===== config.mk =====
export PLATFORM = asap7
export DESIGN_NAME = pwm_led_bank
export DESIGN_NICKNAME = d
export VERILOG_FILES = /design/src/rtl/pwm_led_pkg.sv /design/src/rtl/pwm_channel.sv /design/src/rtl/pwm_led_bank.sv
export SDC_FILE = /design/constraint.sdc
export NUM_CORES = 1
export LEC_CHECK = 0
export BUFFER_PORTS_ARGS = -buffer_cell BUFx2_ASAP7_75t_R
export CAP_MARGIN = 10
export CELL_PAD_IN_SITES_DETAIL_PLACEMENT = 1
export CELL_PAD_IN_SITES_GLOBAL_PLACEMENT = 1
export CORE_MARGIN = 1
export CORE_UTILIZATION = 45
export CORNER = BC
export DETAILED_ROUTE_END_ITERATION = 10
export HOLD_SLACK_MARGIN = 12.0
export PLACE_DENSITY_LB_ADDON = 0.1
export SYNTH_ARGS = -nofsm -noshare
export SYNTH_HDL_FRONTEND = slang
export SYNTH_HIERARCHICAL = 1
export SYNTH_MINIMUM_KEEP_SIZE = 0
export SYNTH_SLANG_ARGS = --single-unit

===== constraint.sdc =====
# times in ps, capacitances in fF
create_clock -name clk -period 806 [get_ports clk]
set_input_delay 40.3 -clock clk [delete_from_list [all_inputs] [get_ports clk]]
set_output_delay 40.3 -clock clk [all_outputs]
set_load 10 [all_outputs]

===== src/rtl/pwm_led_pkg.sv =====
// rtl/pwm_led_pkg.sv - shared state encoding, register offsets and CTRL bit indices for pwm_led_bank
package pwm_led_pkg;

  typedef enum logic [1:0] {
    IDLE  = 2'd0,
    ARM   = 2'd1,
    RUN   = 2'd2,
    DRAIN = 2'd3
  } state_t;

  localparam logic [7:0] DUTY_BASE    = 8'h00;
  localparam logic [7:0] CTRL_OFF     = 8'h40;
  localparam logic [7:0] PRESCALE_OFF = 8'h44;
  localparam logic [7:0] STATUS_OFF   = 8'h48;
  localparam logic [7:0] TARGET_BASE  = 8'h80;
  localparam logic [7:0] STEP_OFF     = 8'hC0;

  localparam int CTRL_EN_BIT     = 0;
  localparam int CTRL_FREEZE_BIT = 1;

endpackage


===== src/rtl/pwm_channel.sv =====
// rtl/pwm_channel.sv - one PWM channel: duty shadow, compare, polarity flop
// Fade stepper present only when PWM_LED_BANK_FADE_EN is defined.
module pwm_channel
  import pwm_led_pkg::*;
#(
  parameter int PWM_W      = 8,
  parameter bit ACTIVE_LOW = 1'b1
) (
  input  logic             clk,
  input  logic             reset,
  input  logic             active,
  input  logic             load,
  input  logic             wrap,
  input  logic             freeze,
  input  logic [PWM_W-1:0] cnt,
  input  logic [PWM_W:0]   duty,
`ifdef PWM_LED_BANK_FADE_EN
  input  logic [PWM_W:0]   target,
  input  logic [7:0]       step,
  output logic             settled,
`endif
  output logic             pwm_out
);

  localparam int SW = PWM_W + 1;

  logic [SW-1:0] shadow;
  logic [SW-1:0] wrap_value;
  logic          raw;

`ifdef PWM_LED_BANK_FADE_EN
  localparam int DW = (SW > 8) ? SW : 8;

  logic          up;
  logic [DW-1:0] diff;
  logic [DW-1:0] amt;

  // Clamp the step to the remaining distance so the shadow never overshoots.
  always_comb begin
    up   = (target >= shadow);
    diff = up ? DW'(target - shadow) : DW'(shadow - target);
    amt  = (DW'(step) < diff) ? DW'(step) : diff;
    if (step != 8'd0) begin
      wrap_value = up ? shadow + SW'(amt) : shadow - SW'(amt);
    end else begin
      wrap_value = duty;
    end
  end

  assign settled = (shadow == target);
`else
  assign wrap_value = duty;
`endif

  assign raw = active & ({1'b0, cnt} < shadow);

  always_ff @(posedge clk or negedge reset) begin
    if (!reset) begin
      shadow  <= '0;
      pwm_out <= ACTIVE_LOW;
    end else begin
      if (load) begin
        shadow <= duty;
      end else if (wrap && !freeze) begin
        shadow <= wrap_value;
      end
      pwm_out <= raw ^ ACTIVE_LOW;
    end
  end

endmodule


===== src/rtl/pwm_led_bank.sv =====
// rtl/pwm_led_bank.sv - memory-mapped PWM bank: bus decode, prescaler, period counter, FSM
// Optional TARGET/STEP fader enabled by defining PWM_LED_BANK_FADE_EN.
module pwm_led_bank
  import pwm_led_pkg::*;
#(
  parameter int NUM_CH     = 4,
  parameter int PWM_W      = 8,
  parameter int PRE_W      = 16,
  parameter bit ACTIVE_LOW = 1'b1
) (
  input  logic              clk,
  input  logic              reset,
  input  logic              bus_sel,
  input  logic              bus_wren,
  input  logic [7:0]        bus_addr,
  input  logic [31:0]       bus_wdata,
  output logic [31:0]       bus_rdata,
  output logic [NUM_CH-1:0] pwm_out,
  output logic              period_tick
);

  state_t           state;
  logic [PWM_W:0]   duty [NUM_CH];
  logic             ctrl_en;
  logic             ctrl_freeze;
  logic [PRE_W-1:0] prescale;
  logic [PRE_W-1:0] pre_cnt;
  logic [PWM_W-1:0] pwm_cnt;

  logic        wr;
  logic        rd;
  logic [7:0]  word;
  logic        en_next;
  logic        counting;
  logic        tick;
  logic        wrap;
  logic        fading;
  logic [31:0] status_word;
  logic [31:0] rdata_next;
  logic        unused_bits;

  assign wr   = bus_sel & bus_wren;
  assign rd   = bus_sel & ~bus_wren;
  assign word = bus_addr & 8'hFC;

  // Truncated write bits and the ignored byte-lane bits feed nothing.
  assign unused_bits = ^{bus_wdata, bus_addr[1:0]};

  assign en_next  = (wr && word == CTRL_OFF) ? bus_wdata[CTRL_EN_BIT] : ctrl_en;
  assign counting = (state == RUN) || (state == DRAIN);
  assign tick     = counting && (pre_cnt == prescale);
  assign wrap     = tick && (pwm_cnt == '1);

`ifdef PWM_LED_BANK_FADE_EN
  logic [PWM_W:0]    target [NUM_CH];
  logic [7:0]        step;
  logic [NUM_CH-1:0] settled;

  assign fading = ~&settled;

  always_ff @(posedge clk or negedge reset) begin
    if (!reset) begin
      for (int i = 0; i < NUM_CH; i++) target[i] <= '0;
      step <= '0;
    end else if (wr) begin
      for (int i = 0; i < NUM_CH; i++) begin
        if (word == TARGET_BASE + 8'(4 * i)) target[i] <= bus_wdata[PWM_W:0];
      end
      if (word == STEP_OFF) step <= bus_wdata[7:0];
    end
  end
`else
  assign fading = 1'b0;
`endif

  always_ff @(posedge clk or negedge reset) begin
    if (!reset) begin
      for (int i = 0; i < NUM_CH; i++) duty[i] <= '0;
      ctrl_en     <= 1'b0;
      ctrl_freeze <= 1'b0;
      prescale    <= '0;
    end else if (wr) begin
      for (int i = 0; i < NUM_CH; i++) begin
        if (word == DUTY_BASE + 8'(4 * i)) duty[i] <= bus_wdata[PWM_W:0];
      end
      if (word == CTRL_OFF) begin
        ctrl_en     <= bus_wdata[CTRL_EN_BIT];
        ctrl_freeze <= bus_wdata[CTRL_FREEZE_BIT];
      end
      if (word == PRESCALE_OFF) prescale <= bus_wdata[PRE_W-1:0];
    end
  end

  always_comb begin
    status_word              = '0;
    status_word[0]           = (state != IDLE);
    status_word[1]           = fading;
    status_word[PWM_W+8:8]   = {1'b0, pwm_cnt};
  end

  always_comb begin
    rdata_next = '0;
    for (int i = 0; i < NUM_CH; i++) begin
      if (word == DUTY_BASE + 8'(4 * i)) rdata_next = 32'(duty[i]);
`ifdef PWM_LED_BANK_FADE_EN
      if (word == TARGET_BASE + 8'(4 * i)) rdata_next = 32'(target[i]);
`endif
    end
    if (word == CTRL_OFF)     rdata_next = {30'd0, ctrl_freeze, ctrl_en};
    if (word == PRESCALE_OFF) rdata_next = 32'(prescale);
    if (word == STATUS_OFF)   rdata_next = status_word;
`ifdef PWM_LED_BANK_FADE_EN
    if (word == STEP_OFF)     rdata_next = 32'(step);
`endif
  end

  always_ff @(posedge clk or negedge reset) begin
    if (!reset) begin
      bus_rdata <= '0;
    end else if (rd) begin
      bus_rdata <= rdata_next;
    end
  end

  // A prescale lowered below the live pre_cnt restarts the prescaler without a tick.
  always_ff @(posedge clk or negedge reset) begin
    if (!reset) begin
      state       <= IDLE;
      pre_cnt     <= '0;
      pwm_cnt     <= '0;
      period_tick <= 1'b0;
    end else begin
      period_tick <= wrap;
      case (state)
        IDLE: begin
          pre_cnt <= '0;
          pwm_cnt <= '0;
          if (en_next) state <= ARM;
        end
        ARM: begin
          pre_cnt <= '0;
          pwm_cnt <= '0;
          state   <= RUN;
        end
        RUN, DRAIN: begin
          pre_cnt <= (pre_cnt >= prescale) ? '0 : pre_cnt + PRE_W'(1);
          if (tick) pwm_cnt <= pwm_cnt + PWM_W'(1);
          if (state == RUN) begin
            if (!en_next) state <= DRAIN;
          end else if (en_next) begin
            state <= RUN;
          end else if (wrap) begin
            state <= IDLE;
          end
        end
        default: state <= IDLE;
      endcase
    end
  end

  for (genvar g = 0; g < NUM_CH; g++) begin : g_ch
    pwm_channel #(
      .PWM_W      (PWM_W),
      .ACTIVE_LOW (ACTIVE_LOW)
    ) u_ch (
      .clk     (clk),
      .reset   (reset),
      .active  (counting),
      .load    (state == ARM),
      .wrap    (wrap),
      .freeze  (ctrl_freeze),
      .cnt     (pwm_cnt),
      .duty    (duty[g]),
`ifdef PWM_LED_BANK_FADE_EN
      .target  (target[g]),
      .step    (step),
      .settled (settled[g]),
`endif
      .pwm_out (pwm_out[g])
    );
  end

endmodule


==> reports/qor.txt, run 1 <==
================================================================================
Outcome                                                             finished clean
Number of pins exceeding their max-slew limit in the final report              0
DRC violations left                                                            0
Final WL                                                                 2443 µm
Placeable core region                                                  239.3 µm²
Vias after detailed routing                                                 7362
Final setup vio count                                                          0
Fraction of the cycle the final worst path needs                          0.4442
Number of instances in the synthesized netlist                               737
Headroom to the max-slew limit                                            0.2994
Share of layout cells above drive strength 1                              0.2925
Level count of the clock H-tree                                                4
Internal reg-to-reg setup slack                                           448 ps
Detail Placement HPWL                                                    1770 µm
Cell repeated most along the worst path                                   AND4x1
I/O pin total                                                                 81
Insertion delay of the later-clocked pin in the worst-skew pair            63 ps
Family with the most delay on the worst path                        simple AND/OR/NAND/NOR gates
Mean post-synth cell area                                             0.1489 µm²
DRT antenna net count                                                          0
Placed Instances                                                             998
Unique cell type count in the Yosys netlist                                   41
Relative contribution of the clock network to total power                  0.428
Sum of M3 wire segment lengths after detailed routing                    1256 µm
Top library cells by usage in the layout, fill and taps aside       DFFASRHQNx1, TIEHIx1, INVx1
Hold buffer count at cts                                                      35
M4 WL                                                                     188 µm
Post-cts sizing count                                                          0
Remaining global-route overflow                                                0
Worst Setup Start Kind                                                 flip-flop
Nets                                                                         985
Total die area                                                         310.3 µm²
Setup repair after global routing missed its margin                           no
Worst-path maximum fanout                                                     18
Sequential fraction of the synthesis area                                 0.4733
Data required, critical path                                              852 ps
CP arrival                                                                404 ps
Fill cell instance count of the final layout                                1638
Maximum frequency from static timing analysis                           2793 MHz
Post-synth ARST share                                                      1.000
Startpoint of the lowest-slack register-to-register path              pre_cnt[7]
Chip Height                                                             17.62 µm
Count of final hold-check violations                                           0
Reported max-cap violation count                                               0
Critical Setup Path Class                                           flip-flop to flip-flop
Post-layout min period                                                  358.0 ps
Peak per-stage delay on the critical path                                  67 ps
Setup skew after layout                                                 4.444 ps
Initial core utilization                                                  0.4585
Total power draw                                                        676.3 µW
Total global routing track utilization                                   0.09891
Iter 0 DRT Violations                                                        195
Flop pwr share                                                             0.396
Number of cells in the finished layout apart from fillers                   1068
Die W                                                                   17.62 µm
Critical Path, Cell by Cell                                         XNOR2x2, AND4x1, AND4x1, AND4x1, NAND3x1, NOR2x1, AO21x1, NAND2x1, OAI21x1
Clock buffer depth                                                             2
First-pass GRT wire length                                               3795 µm
Final setup TNS                                                             0 ps
Yosys warns                                                                   36
Final design instance area without fill                                127.6 µm²
Wirelength per Cell                                                     2.287 µm
Largest net degree at the start of global routing                             59
Transition time of the tightest slew-check pin                          224.2 ps
Most common flop cell mapped by yosys                                DFFASRHQNx1
Power Internal                                                          481.0 µW
Peak supply drop                                                         1863 µV
Area after detailed placement                                          119.1 µm²
Number of flip-flops and latches in the synthesized netlist                  137
Destination of the worst register-to-register timing path           g_ch[3].u_ch/shadow[6]
CTS buffer count                                                              17
Row count                                                                     57
Synth-to-layout area growth                                               16.26%
Switching power                                                         195.3 µW
Dominant cells by area after synthesis                              DFFASRHQNx1, NAND2x1, OA21x2
Clock-pin slew on the worst setup and hold paths                           13 ps
R2R depth                                                                      9
Kind of end point of the critical path                                 flip-flop
Detailed-routing wirelength on M2                                         952 µm
Last weighted congestion value of the routability-driven placer           0.5708
Number of iterations in the first detailed-routing pass                        4
Number of global-route vias before repair                                   7052
Synthesized area                                                       109.7 µm²
Cell taking the most area after synthesis                            DFFASRHQNx1
Crit path max-delay cell type                                             AO21x1
Leakage                                                               0.07120 µW
Logic gate share of total power                                            0.175
Classification of the worst-slack hold path                         input port to flip-flop
Worst hold path cell count                                                     4
Via density                                                                6.893
Hold path startpoint                                                bus_wdata[13]
Clock sink count                                                             137
Clock tree from TritonCTS                                                   done
Fraction of post-synthesis cell area in the top cell type by area         0.4733
Areal power density over the cells                                   5301 nW/µm²
Root buffer cell                                                           BUFx4
PortBufs                                                                      46
Switching share of power                                                  0.2887
Postcts setup bufs                                                             0
Crit path buf inv count                                                        0
Antenna diode count                                                            0
Worst hold endpoint                                                 prescale[13]
================================================================================
==> cell type report <==
class / instances / area (µm²) / area share
Sequential cell: 137 / 51.93 / 0.4071
Tap cell: 114 / 3.324 / 0.02606
Timing Repair Buffer: 86 / 6.546 / 0.05131
Inverter: 99 / 4.330 / 0.03394
Tie cell: 153 / 6.692 / 0.05246
Multi-Input combinational cell: 447 / 49.06 / 0.3846
Clock buffer: 29 / 5.453 / 0.04274
Clock inverter: 3 / 0.2333 / 0.001829
==> power by group through the flow <==
stage | Clock (µW) | Combinational (µW) | Sequential (µW)
floorplan | 0 | 95.3 | 268
global placement | 0 | 112 | 272
detailed placement | 0 | 114 | 273
CTS | 291 | 118 | 268
global route | 300 | 124 | 270
finish | 290 | 119 | 268
==> worst max-delay path by stage <==
| stage | cells past startpoint | to | slack, ps | start |
|---|---|---|---|---|
| 2_1_floorplan | 12 | g_ch[0].u_ch/shadow[2] | 517 | prescale[7] |
| 3_3_place_gp | 9 | g_ch[2].u_ch/shadow[8] | 456 | prescale[7] |
| 3_5_place_dp | 9 | g_ch[2].u_ch/shadow[5] | 453 | prescale[5] |
| 4_1_cts | 9 | g_ch[2].u_ch/shadow[7] | 450 | pre_cnt[7] |
| 5_1_grt | 9 | g_ch[3].u_ch/shadow[8] | 436 | pre_cnt[11] |
| 6_report | 9 | g_ch[3].u_ch/shadow[6] | 448 | pre_cnt[7] |
==> logic make-up after synthesis <==
| kind of cell | after synthesis | synth area share |
|---|---|---|
| flops | 137 | 0.4733 |
| fa+ha+maj | 14 | 0.01674 |
| other cells | 6 | 0.002392 |
| compound gates | 196 | 0.2125 |
| simple gates | 205 | 0.1689 |
| buf+inv | 147 | 0.07720 |
| xor+xnor | 32 | 0.04903 |
==> cells in the mapped netlist, types with 2 or more instances <==
cell type    count
AND3x2           2
BUFx2           26
TIEHIx1          5
NAND2x1         87
AO211x2          2
XNOR2x2         14
OAI21x1         38
OA222x2          8
OA211x2         13
OR4x1           11
OR2x2           19
AND3x1          19
AO221x1          5
BUFx3           16
OR3x1           13
NOR2x1          19
AOI21x1         16
AO21x1          27
OA21x2          48
MAJx2           14
XNOR2x1          5
AND2x2          20
BUFx6f           5
OA22x2          15
INVx1           99
XOR2x1          12
DFFASRHQNx1    137
AO221x2          4
AND4x1          10
AO22x1          11
OAI22x1          7
==> state kept, by name (all words and copies together) (netlist names), 2 cells and up <==
signal	count
prescale	16
duty	36
pwm_cnt	8
state	2
bus_rdata	16
pre_cnt	16
g_ch.u_ch/pwm_out	4
g_ch.u_ch/shadow	36
==> per-stage QoR <==
step                        util  hold slack, ps  worst slack, ps
final                     0.5330           14.67            448.0
after global routing      0.5330           12.08            436.4
after CTS                 0.5321           12.65            449.7
after detailed placement  0.4977           38.13            453.5
after global placement    0.4963           37.80            455.7
after floorplan                -           14.51            517.4
==> worst min-delay path, cell delays in order <==
cell and delay (ps):
BUFx2 10, BUFx2 12, BUFx2 12, AO21x1 14
==> routing by layer <==
layer	track usage	part of all wire
M2	0.2312	0.39
M5	0.02011	0.018
M7	0	0
M4	0.02454	0.077
M3	0.2075	0.51
M6	0	0
Note: power is estimated with default switching activity, not from simulation.
==> run 2, diff against run 1 <==
--- a/config.mk
+++ b/config.mk
@@ -10,7 +10,7 @@
 export CELL_PAD_IN_SITES_DETAIL_PLACEMENT = 1
 export CELL_PAD_IN_SITES_GLOBAL_PLACEMENT = 1
 export CORE_MARGIN = 1
-export CORE_UTILIZATION = 45
+export CORE_UTILIZATION = 44
 export CORNER = BC
 export DETAILED_ROUTE_END_ITERATION = 10
 export HOLD_SLACK_MARGIN = 12.0
==> constraint.sdc (replaced) <==
# times in ps, capacitances in fF
create_clock -name clk -period 290 [get_ports clk]
set_input_delay 14.5 -clock clk [delete_from_list [all_inputs] [get_ports clk]]
set_output_delay 14.5 -clock clk [all_outputs]
set_load 10 [all_outputs]
==> run 2 against run 1 <==
  * Via count up 7.7%
  * Utilization grew 0.85 points
  * Setup slack lost 440 ps
  * Sequential share of layout area down 1.7 points
  * Clock-buffer cell count shrank 9
  * Largest power group is now sequential cells
  * Combinational power rose to 3.3 times the previous value
  * First-iteration DRC count fell by 8.7%
  * Sequential power grew to 2.7 times the previous value
  * Die area rose by 2.0%
  * Fmax up 28%
==> reports/qor.txt, run 2 (synthesis gave the netlist of run 1 again) <==
================================================================================
Outcome                                                             finished clean
Final setup vio count                                                          0   unchanged
Post-cts sizing count                                                          0   unchanged
Vias after detailed routing                                                 7926   +7.7%
I/O pin total                                                                 81   unchanged
Initial core utilization                                                  0.4459   -0.01255
Leakage                                                               0.07637 µW   +7.3%
Count of final hold-check violations                                           0   unchanged
Clock-pin slew on the worst setup and hold paths                           14 ps   about the same
Clock sink count                                                             137   unchanged
Pre-CTS worst setup slack                                               17.69 ps   -435.8 ps
Maximum frequency from static timing analysis                           3565 MHz   +28%
Remaining global-route overflow                                                0   unchanged
Kind of end point of the critical path                                 flip-flop
Total power draw                                                         1850 µW   +170%
Level count of the clock H-tree                                                4   unchanged
Antenna diode count                                                            0   unchanged
Chip Height                                                             17.79 µm   +1.0%
Insertion delay of the later-clocked pin in the worst-skew pair            63 ps   about the same
Final hold slack                                                        15.20 ps   +0.5300 ps
Worst-case setup margin in the final layout                             9.460 ps   -438.5 ps
First-pass GRT wire length                                               4118 µm   +8.5%
Critical Setup Path Class                                           flip-flop to flip-flop
Final WL                                                                 2662 µm   +9.0%
Die W                                                                   17.79 µm   +1.0%
Post-route core utilization                                               0.5415   +0.008457
Total die area                                                         316.5 µm²   +2.0%
Switching power                                                         589.3 µW   +200%
Worst-path maximum fanout                                                     18   unchanged
Number of iterations in the first detailed-routing pass                        4   unchanged
Transition time of the tightest slew-check pin                          168.4 ps   -55.76 ps
Post-layout min period                                                  280.5 ps   -77.49 ps
Row count                                                                     58   +1.8%
Clock tree from TritonCTS                                                   done
Top library cells by usage in the layout, fill and taps aside       DFFASRHQNx1, TIEHIx1, BUFx2
Wirelength per Cell                                                     2.315 µm   +1.2%
Power Internal                                                           1261 µW   +160%
Classification of the worst-slack hold path                         input port to flip-flop
Clock buffer depth                                                             2   unchanged
Share of layout cells above drive strength 1                              0.3472   +0.05474
Flop pwr share                                                             0.395   about the same
Largest net degree at the start of global routing                             43   -27%
Headroom to the max-slew limit                                            0.4737   +0.1743
Setup skew after layout                                                 4.955 ps   +0.5105 ps
Hold buffer count at cts                                                      90   +160%
Detail Placement HPWL                                                    1915 µm   +8.2%
Synth-to-layout area growth                                               21.43%
Reported max-cap violation count                                               0   unchanged
Total global routing track utilization                                    0.1030   +0.004098
Nets                                                                        1065   +8.1%
CP arrival                                                                327 ps   -77 ps
Last weighted congestion value of the routability-driven placer           0.5681   -0.47%
Iter 0 DRT Violations                                                        178   -8.7%
Relative contribution of the clock network to total power                  0.393   -0.035
Switching share of power                                                  0.3185   +0.02979
Logic gate share of total power                                            0.212   +0.037
Areal power density over the cells                                  13880 nW/µm²   +160%
DRT antenna net count                                                          0   unchanged
Worst Setup Start Kind                                                 flip-flop
Number of global-route vias before repair                                   7644   +8.4%
Root buffer cell                                                           BUFx4
CTS buffer count                                                              17   unchanged
Via density                                                                6.892   about the same
Final setup TNS                                                             0 ps   unchanged
Setup repair after global routing missed its margin                           no
Number of pins exceeding their max-slew limit in the final report              0   unchanged
Placeable core region                                                  246.1 µm²   +2.8%
DRC violations left                                                            0   unchanged
PortBufs                                                                      46   unchanged
Fraction of the cycle the final worst path needs                          0.9674   +0.5232
Postcts setup bufs                                                             0   unchanged
Peak supply drop                                                         5601 µV   +200%
Registers with the highest flip-flop counts                         duty x36, g_ch.u_ch/shadow x36
Data required, critical path                                              336 ps   -515 ps
================================================================================
[run 2: cell types whose count changed in the layout (fill, tap and decap cells not counted), sizes merged]
cell  delta
BUF     +71
INV      +9
[run 2: power groups by stage]
stage	clock, µW	sequential [µW]	combinational, µW
finish	727	731	392
global route	755	735	409
CTS	733	731	390
detailed placement	0	744	356
global placement	0	742	350
floorplan	0	744	265
[run 2: cell type report]
type | instances | area [µm²]
Inverter | 99 | 4.330
Clock buffer | 20 | 4.010
Sequential cell | 137 | 51.93
Timing Repair Buffer | 166 | 12.79
Multi-Input combinational cell | 447 | 49.06
Fill cell | 1734 | 112.8
Clock inverter | 12 | 1.050
Tie cell | 153 | 6.692
Tap cell | 116 | 3.383
[run 2: per-stage QoR]
stage                     instances  cell area, µm²
final                          1150           133.2
after global routing           1150           133.2
after CTS                      1150           133.2
after detailed placement       1028           121.6
after global placement         1028           121.6
after floorplan                 884           116.2
[run 2: final timing paths]
kind / from / end / slack [ps] / cells past startpoint
max: pre_cnt[4] / g_ch[2].u_ch/shadow[5] / 9 / 10
min: bus_wdata[8] / duty[26] / 15 / 5
max reg2reg: pre_cnt[4] / g_ch[2].u_ch/shadow[5] / 9 / 10
min reg2reg: g_ch[1].u_ch/shadow[0] / g_ch[1].u_ch/shadow[0] / 39 / 1
max in group asynchronous: reset / g_ch[2].u_ch/pwm_out / 179 / 5
min in group asynchronous: reset / g_ch[3].u_ch/shadow[8] / 15 / 5
[run 2: per-layer routing]
layer | vias to the layer above | wire length, µm | global-route usage
M1 | 2851 | - | -
M2 | 4634 | 986 | 0.2343
M3 | 379 | 1437 | 0.2270
M4 | 62 | 187 | 0.01747
M5 | 0 | 50 | 0.02173
M6 | 0 | 0 | 0
M7 | - | 0 | 0
[run 2: worst max-delay path, cell delays in order, from the launching register on]
cell and delay [ps]:
DFFASRHQNx1 47, XNOR2x2 24, AND4x1 26, AND4x1 30, AND4x1 32, NAND3x1 12
NOR2x1 23, AO21x1 20, BUFx6f 20, NAND2x1 12, OAI21x1 7
==> run 3, diff against run 2 <==
--- a/config.mk
+++ b/config.mk
@@ -9,8 +9,9 @@
 export CAP_MARGIN = 10
 export CELL_PAD_IN_SITES_DETAIL_PLACEMENT = 1
 export CELL_PAD_IN_SITES_GLOBAL_PLACEMENT = 1
+export CORE_ASPECT_RATIO = 0.75
 export CORE_MARGIN = 1
-export CORE_UTILIZATION = 44
+export CORE_UTILIZATION = 41
 export CORNER = BC
 export DETAILED_ROUTE_END_ITERATION = 10
 export HOLD_SLACK_MARGIN = 12.0
==> run 3 against run 2 <==
  * Non-clock buffer count increased by 5
  * Largest power group unchanged
  * Setup slack gained 5.8 ps
  * Critical path depth stayed put
  * Utilization down 3.7 points
  * Critical path type unchanged
  * Hold slack better by 0.70 ps
  * Highest routed layer unchanged
  * Clock skew is 0.66 ps lower
==> reports/qor.txt, run 3 (synthesis gave the netlist of run 1 again) <==
================================================================================
Detail Placement HPWL                                                    1876 µm   -2.0%
Initial core utilization                                                  0.4147   -0.03121
Number of pins exceeding their max-slew limit in the final report              0   unchanged
DRC violations left                                                            0   unchanged
R2R depth                                                                     10   unchanged
Sequential standard cell area                                          51.93 µm²   unchanged
Hold buffer count at cts                                                      93   +3.3%
Sum of M3 wire segment lengths after detailed routing                    1318 µm   -8.3%
Final setup vio count                                                          0   unchanged
Registers with the highest flip-flop counts                         duty x36, g_ch.u_ch/shadow x36
Clock tree from TritonCTS                                                   done
Fill cell instance count of the final layout                                1756   +1.3%
Nets                                                                        1070   +0.47%
Row count                                                                     52   -10%
Final setup TNS                                                             0 ps   unchanged
Crit path max-delay cell type                                        DFFASRHQNx1
Root buffer cell                                                           BUFx4
Stages on worst setup path                                                    10   unchanged
Post-route core utilization                                               0.5048   -0.03663
Worst hold path cell count                                                     4   -1
Count of final hold-check violations                                           0   unchanged
PortBufs                                                                      46   unchanged
First-pass GRT wire length                                               4026 µm   -2.2%
Worst Setup Start Kind                                                 flip-flop
M4 WL                                                                     191 µm   +2.1%
Via density                                                                6.924   +0.46%
Data required, critical path                                              336 ps   about the same
Post-layout min period                                                  274.7 ps   -5.839 ps
Die W                                                                   20.89 µm   +17%
I/O pin total                                                                 81   unchanged
Synth-to-layout area growth                                               21.74%
Remaining global-route overflow                                                0   unchanged
Total area of multi-input combinational cells                          49.06 µm²   unchanged
Clock sink count                                                             137   unchanged
Post-cts sizing count                                                          0   unchanged
Peak supply drop                                                         4093 µV   -27%
Postcts setup bufs                                                             0   unchanged
Clock buffer depth                                                             2   unchanged
Clock-pin slew on the worst setup and hold paths                           12 ps   -2 ps
Maximum frequency from static timing analysis                           3640 MHz   +2.1%
Kind of end point of the critical path                                 flip-flop
Detailed-routing wirelength on M2                                        1042 µm   +5.7%
Insertion delay of the later-clocked pin in the worst-skew pair            63 ps   about the same
Largest net degree at the start of global routing                             73   +70%
Number of iterations in the first detailed-routing pass                        4   unchanged
Critical Path, Cell by Cell                                         XNOR2x1, OA211x2, AND4x1, AND4x1, NAND3x1, NOR2x1, AO21x1, BUFx6f, BUFx3, OAI21x1
Wirelength per Cell                                                     2.286 µm   -1.2%
Last weighted congestion value of the routability-driven placer           0.5934   +4.5%
Areal power density over the cells                                  13870 nW/µm²   -0.10%
Transition time of the tightest slew-check pin                          175.1 ps   +6.699 ps
Final WL                                                                 2613 µm   -1.8%
Outcome                                                             finished clean
Iter 0 DRT Violations                                                        252   +42%
Total global routing track utilization                                   0.09532   -0.007693
Critical Setup Path Class                                           flip-flop to flip-flop
Placeable core region                                                  264.6 µm²   +7.5%
DRT antenna net count                                                          0   unchanged
Share of layout cells above drive strength 1                              0.3503   +0.003142
Top library cells by usage in the layout, fill and taps aside       BUFx2, DFFASRHQNx1, TIEHIx1
Level count of the clock H-tree                                                4   unchanged
Most common cell after layout, fill and taps aside                         BUFx2
Vias after detailed routing                                                 7914   -0.15%
Crit path buf inv count                                                        2   +1
Classification of the worst-slack hold path                         input port to flip-flop
Peak per-stage delay on the critical path                                  53 ps   +6 ps
Chip Height                                                             16.17 µm   -9.1%
Setup skew after layout                                                 4.298 ps   -0.6569 ps
Cell repeated most along the worst path                                   AND4x1
Worst-path maximum fanout                                                     16   -2
Fraction of the cycle the final worst path needs                          0.9472   -0.02013
Number of global-route vias before repair                                   7530   -1.5%
Headroom to the max-slew limit                                            0.4528   -0.02093
Total die area                                                         337.8 µm²   +6.7%
Final hold slack                                                        15.90 ps   +0.7002 ps
CP arrival                                                                321 ps   -6 ps
Leakage                                                               0.07696 µW   +0.77%
Reported max-cap violation count                                               0   unchanged
CTS buffer count                                                              17   unchanged
Family with the most delay on the worst path                        simple AND/OR/NAND/NOR gates
Antenna diode count                                                            0   unchanged
Setup repair after global routing missed its margin                           no
================================================================================
run 3: cell count changes in the layout (fill, tap and decap cells not counted), sizes merged:
cell,before,now
INV,111,109
BUF,186,193
run 3: tightest hold or removal path: stages:
cell    delay [ps]
BUFx2           12
OR4x1           14
OR4x1           14
OA21x2          18
run 3: worst paths after layout:
check	startpoint	to	slack, ps
max in group asynchronous	reset	prescale[2]	203
worst min-delay path	bus_addr[4]	ctrl_en	16
worst max-delay path	pre_cnt[2]	g_ch[3].u_ch/shadow[6]	15
worst min register to register	g_ch[1].u_ch/shadow[0]	g_ch[1].u_ch/shadow[0]	38
min in group asynchronous	reset	pwm_cnt[5]	19
worst max register to register	pre_cnt[2]	g_ch[3].u_ch/shadow[6]	15
run 3: routing by layer:
metal / track usage / vias to the layer above / share of wire
M1: - / 2852 / -
M2: 0.2246 / 4614 / 0.40
M3: 0.1964 / 382 / 0.50
M4: 0.02115 / 66 / 0.073
M5: 0.02287 / 0 / 0.023
M6: 0 / 0 / 0
M7: 0 / - / 0
run 3: where the power goes:
part           internal (µW)  switching (µW)
Combinational            193             211
Clock                    417             303
Sequential               666            61.8
Total                   1280             576
run 3: metrics by stage:
| step | total power (µW) | instance area, µm² | worst slack (ps) | std cells |
|---|---|---|---|---|
| final | 1853 | 133.6 | 15.30 | 1143 |
| after CTS | 1861 | 133.6 | 14.75 | 1143 |
| after detailed placement | 1109 | 121.8 | 19.43 | 1018 |
| after global placement | 1102 | 121.8 | 23.12 | 1018 |
| after global routing | 1902 | 133.6 | 4.342 | 1143 |
| after floorplan | 1009 | 116.2 | 1.383 | 884 |
run 3: final cells by class:
class                           instances  area share
Clock buffer                           22     0.03143
Clock inverter                         10    0.006003
Inverter                               99     0.03242
Multi-Input combinational cell        447      0.3673
Sequential cell                       137      0.3888
Tap cell                              104     0.02270
Tie cell                              153     0.05010
Timing Repair Buffer                  171      0.1013
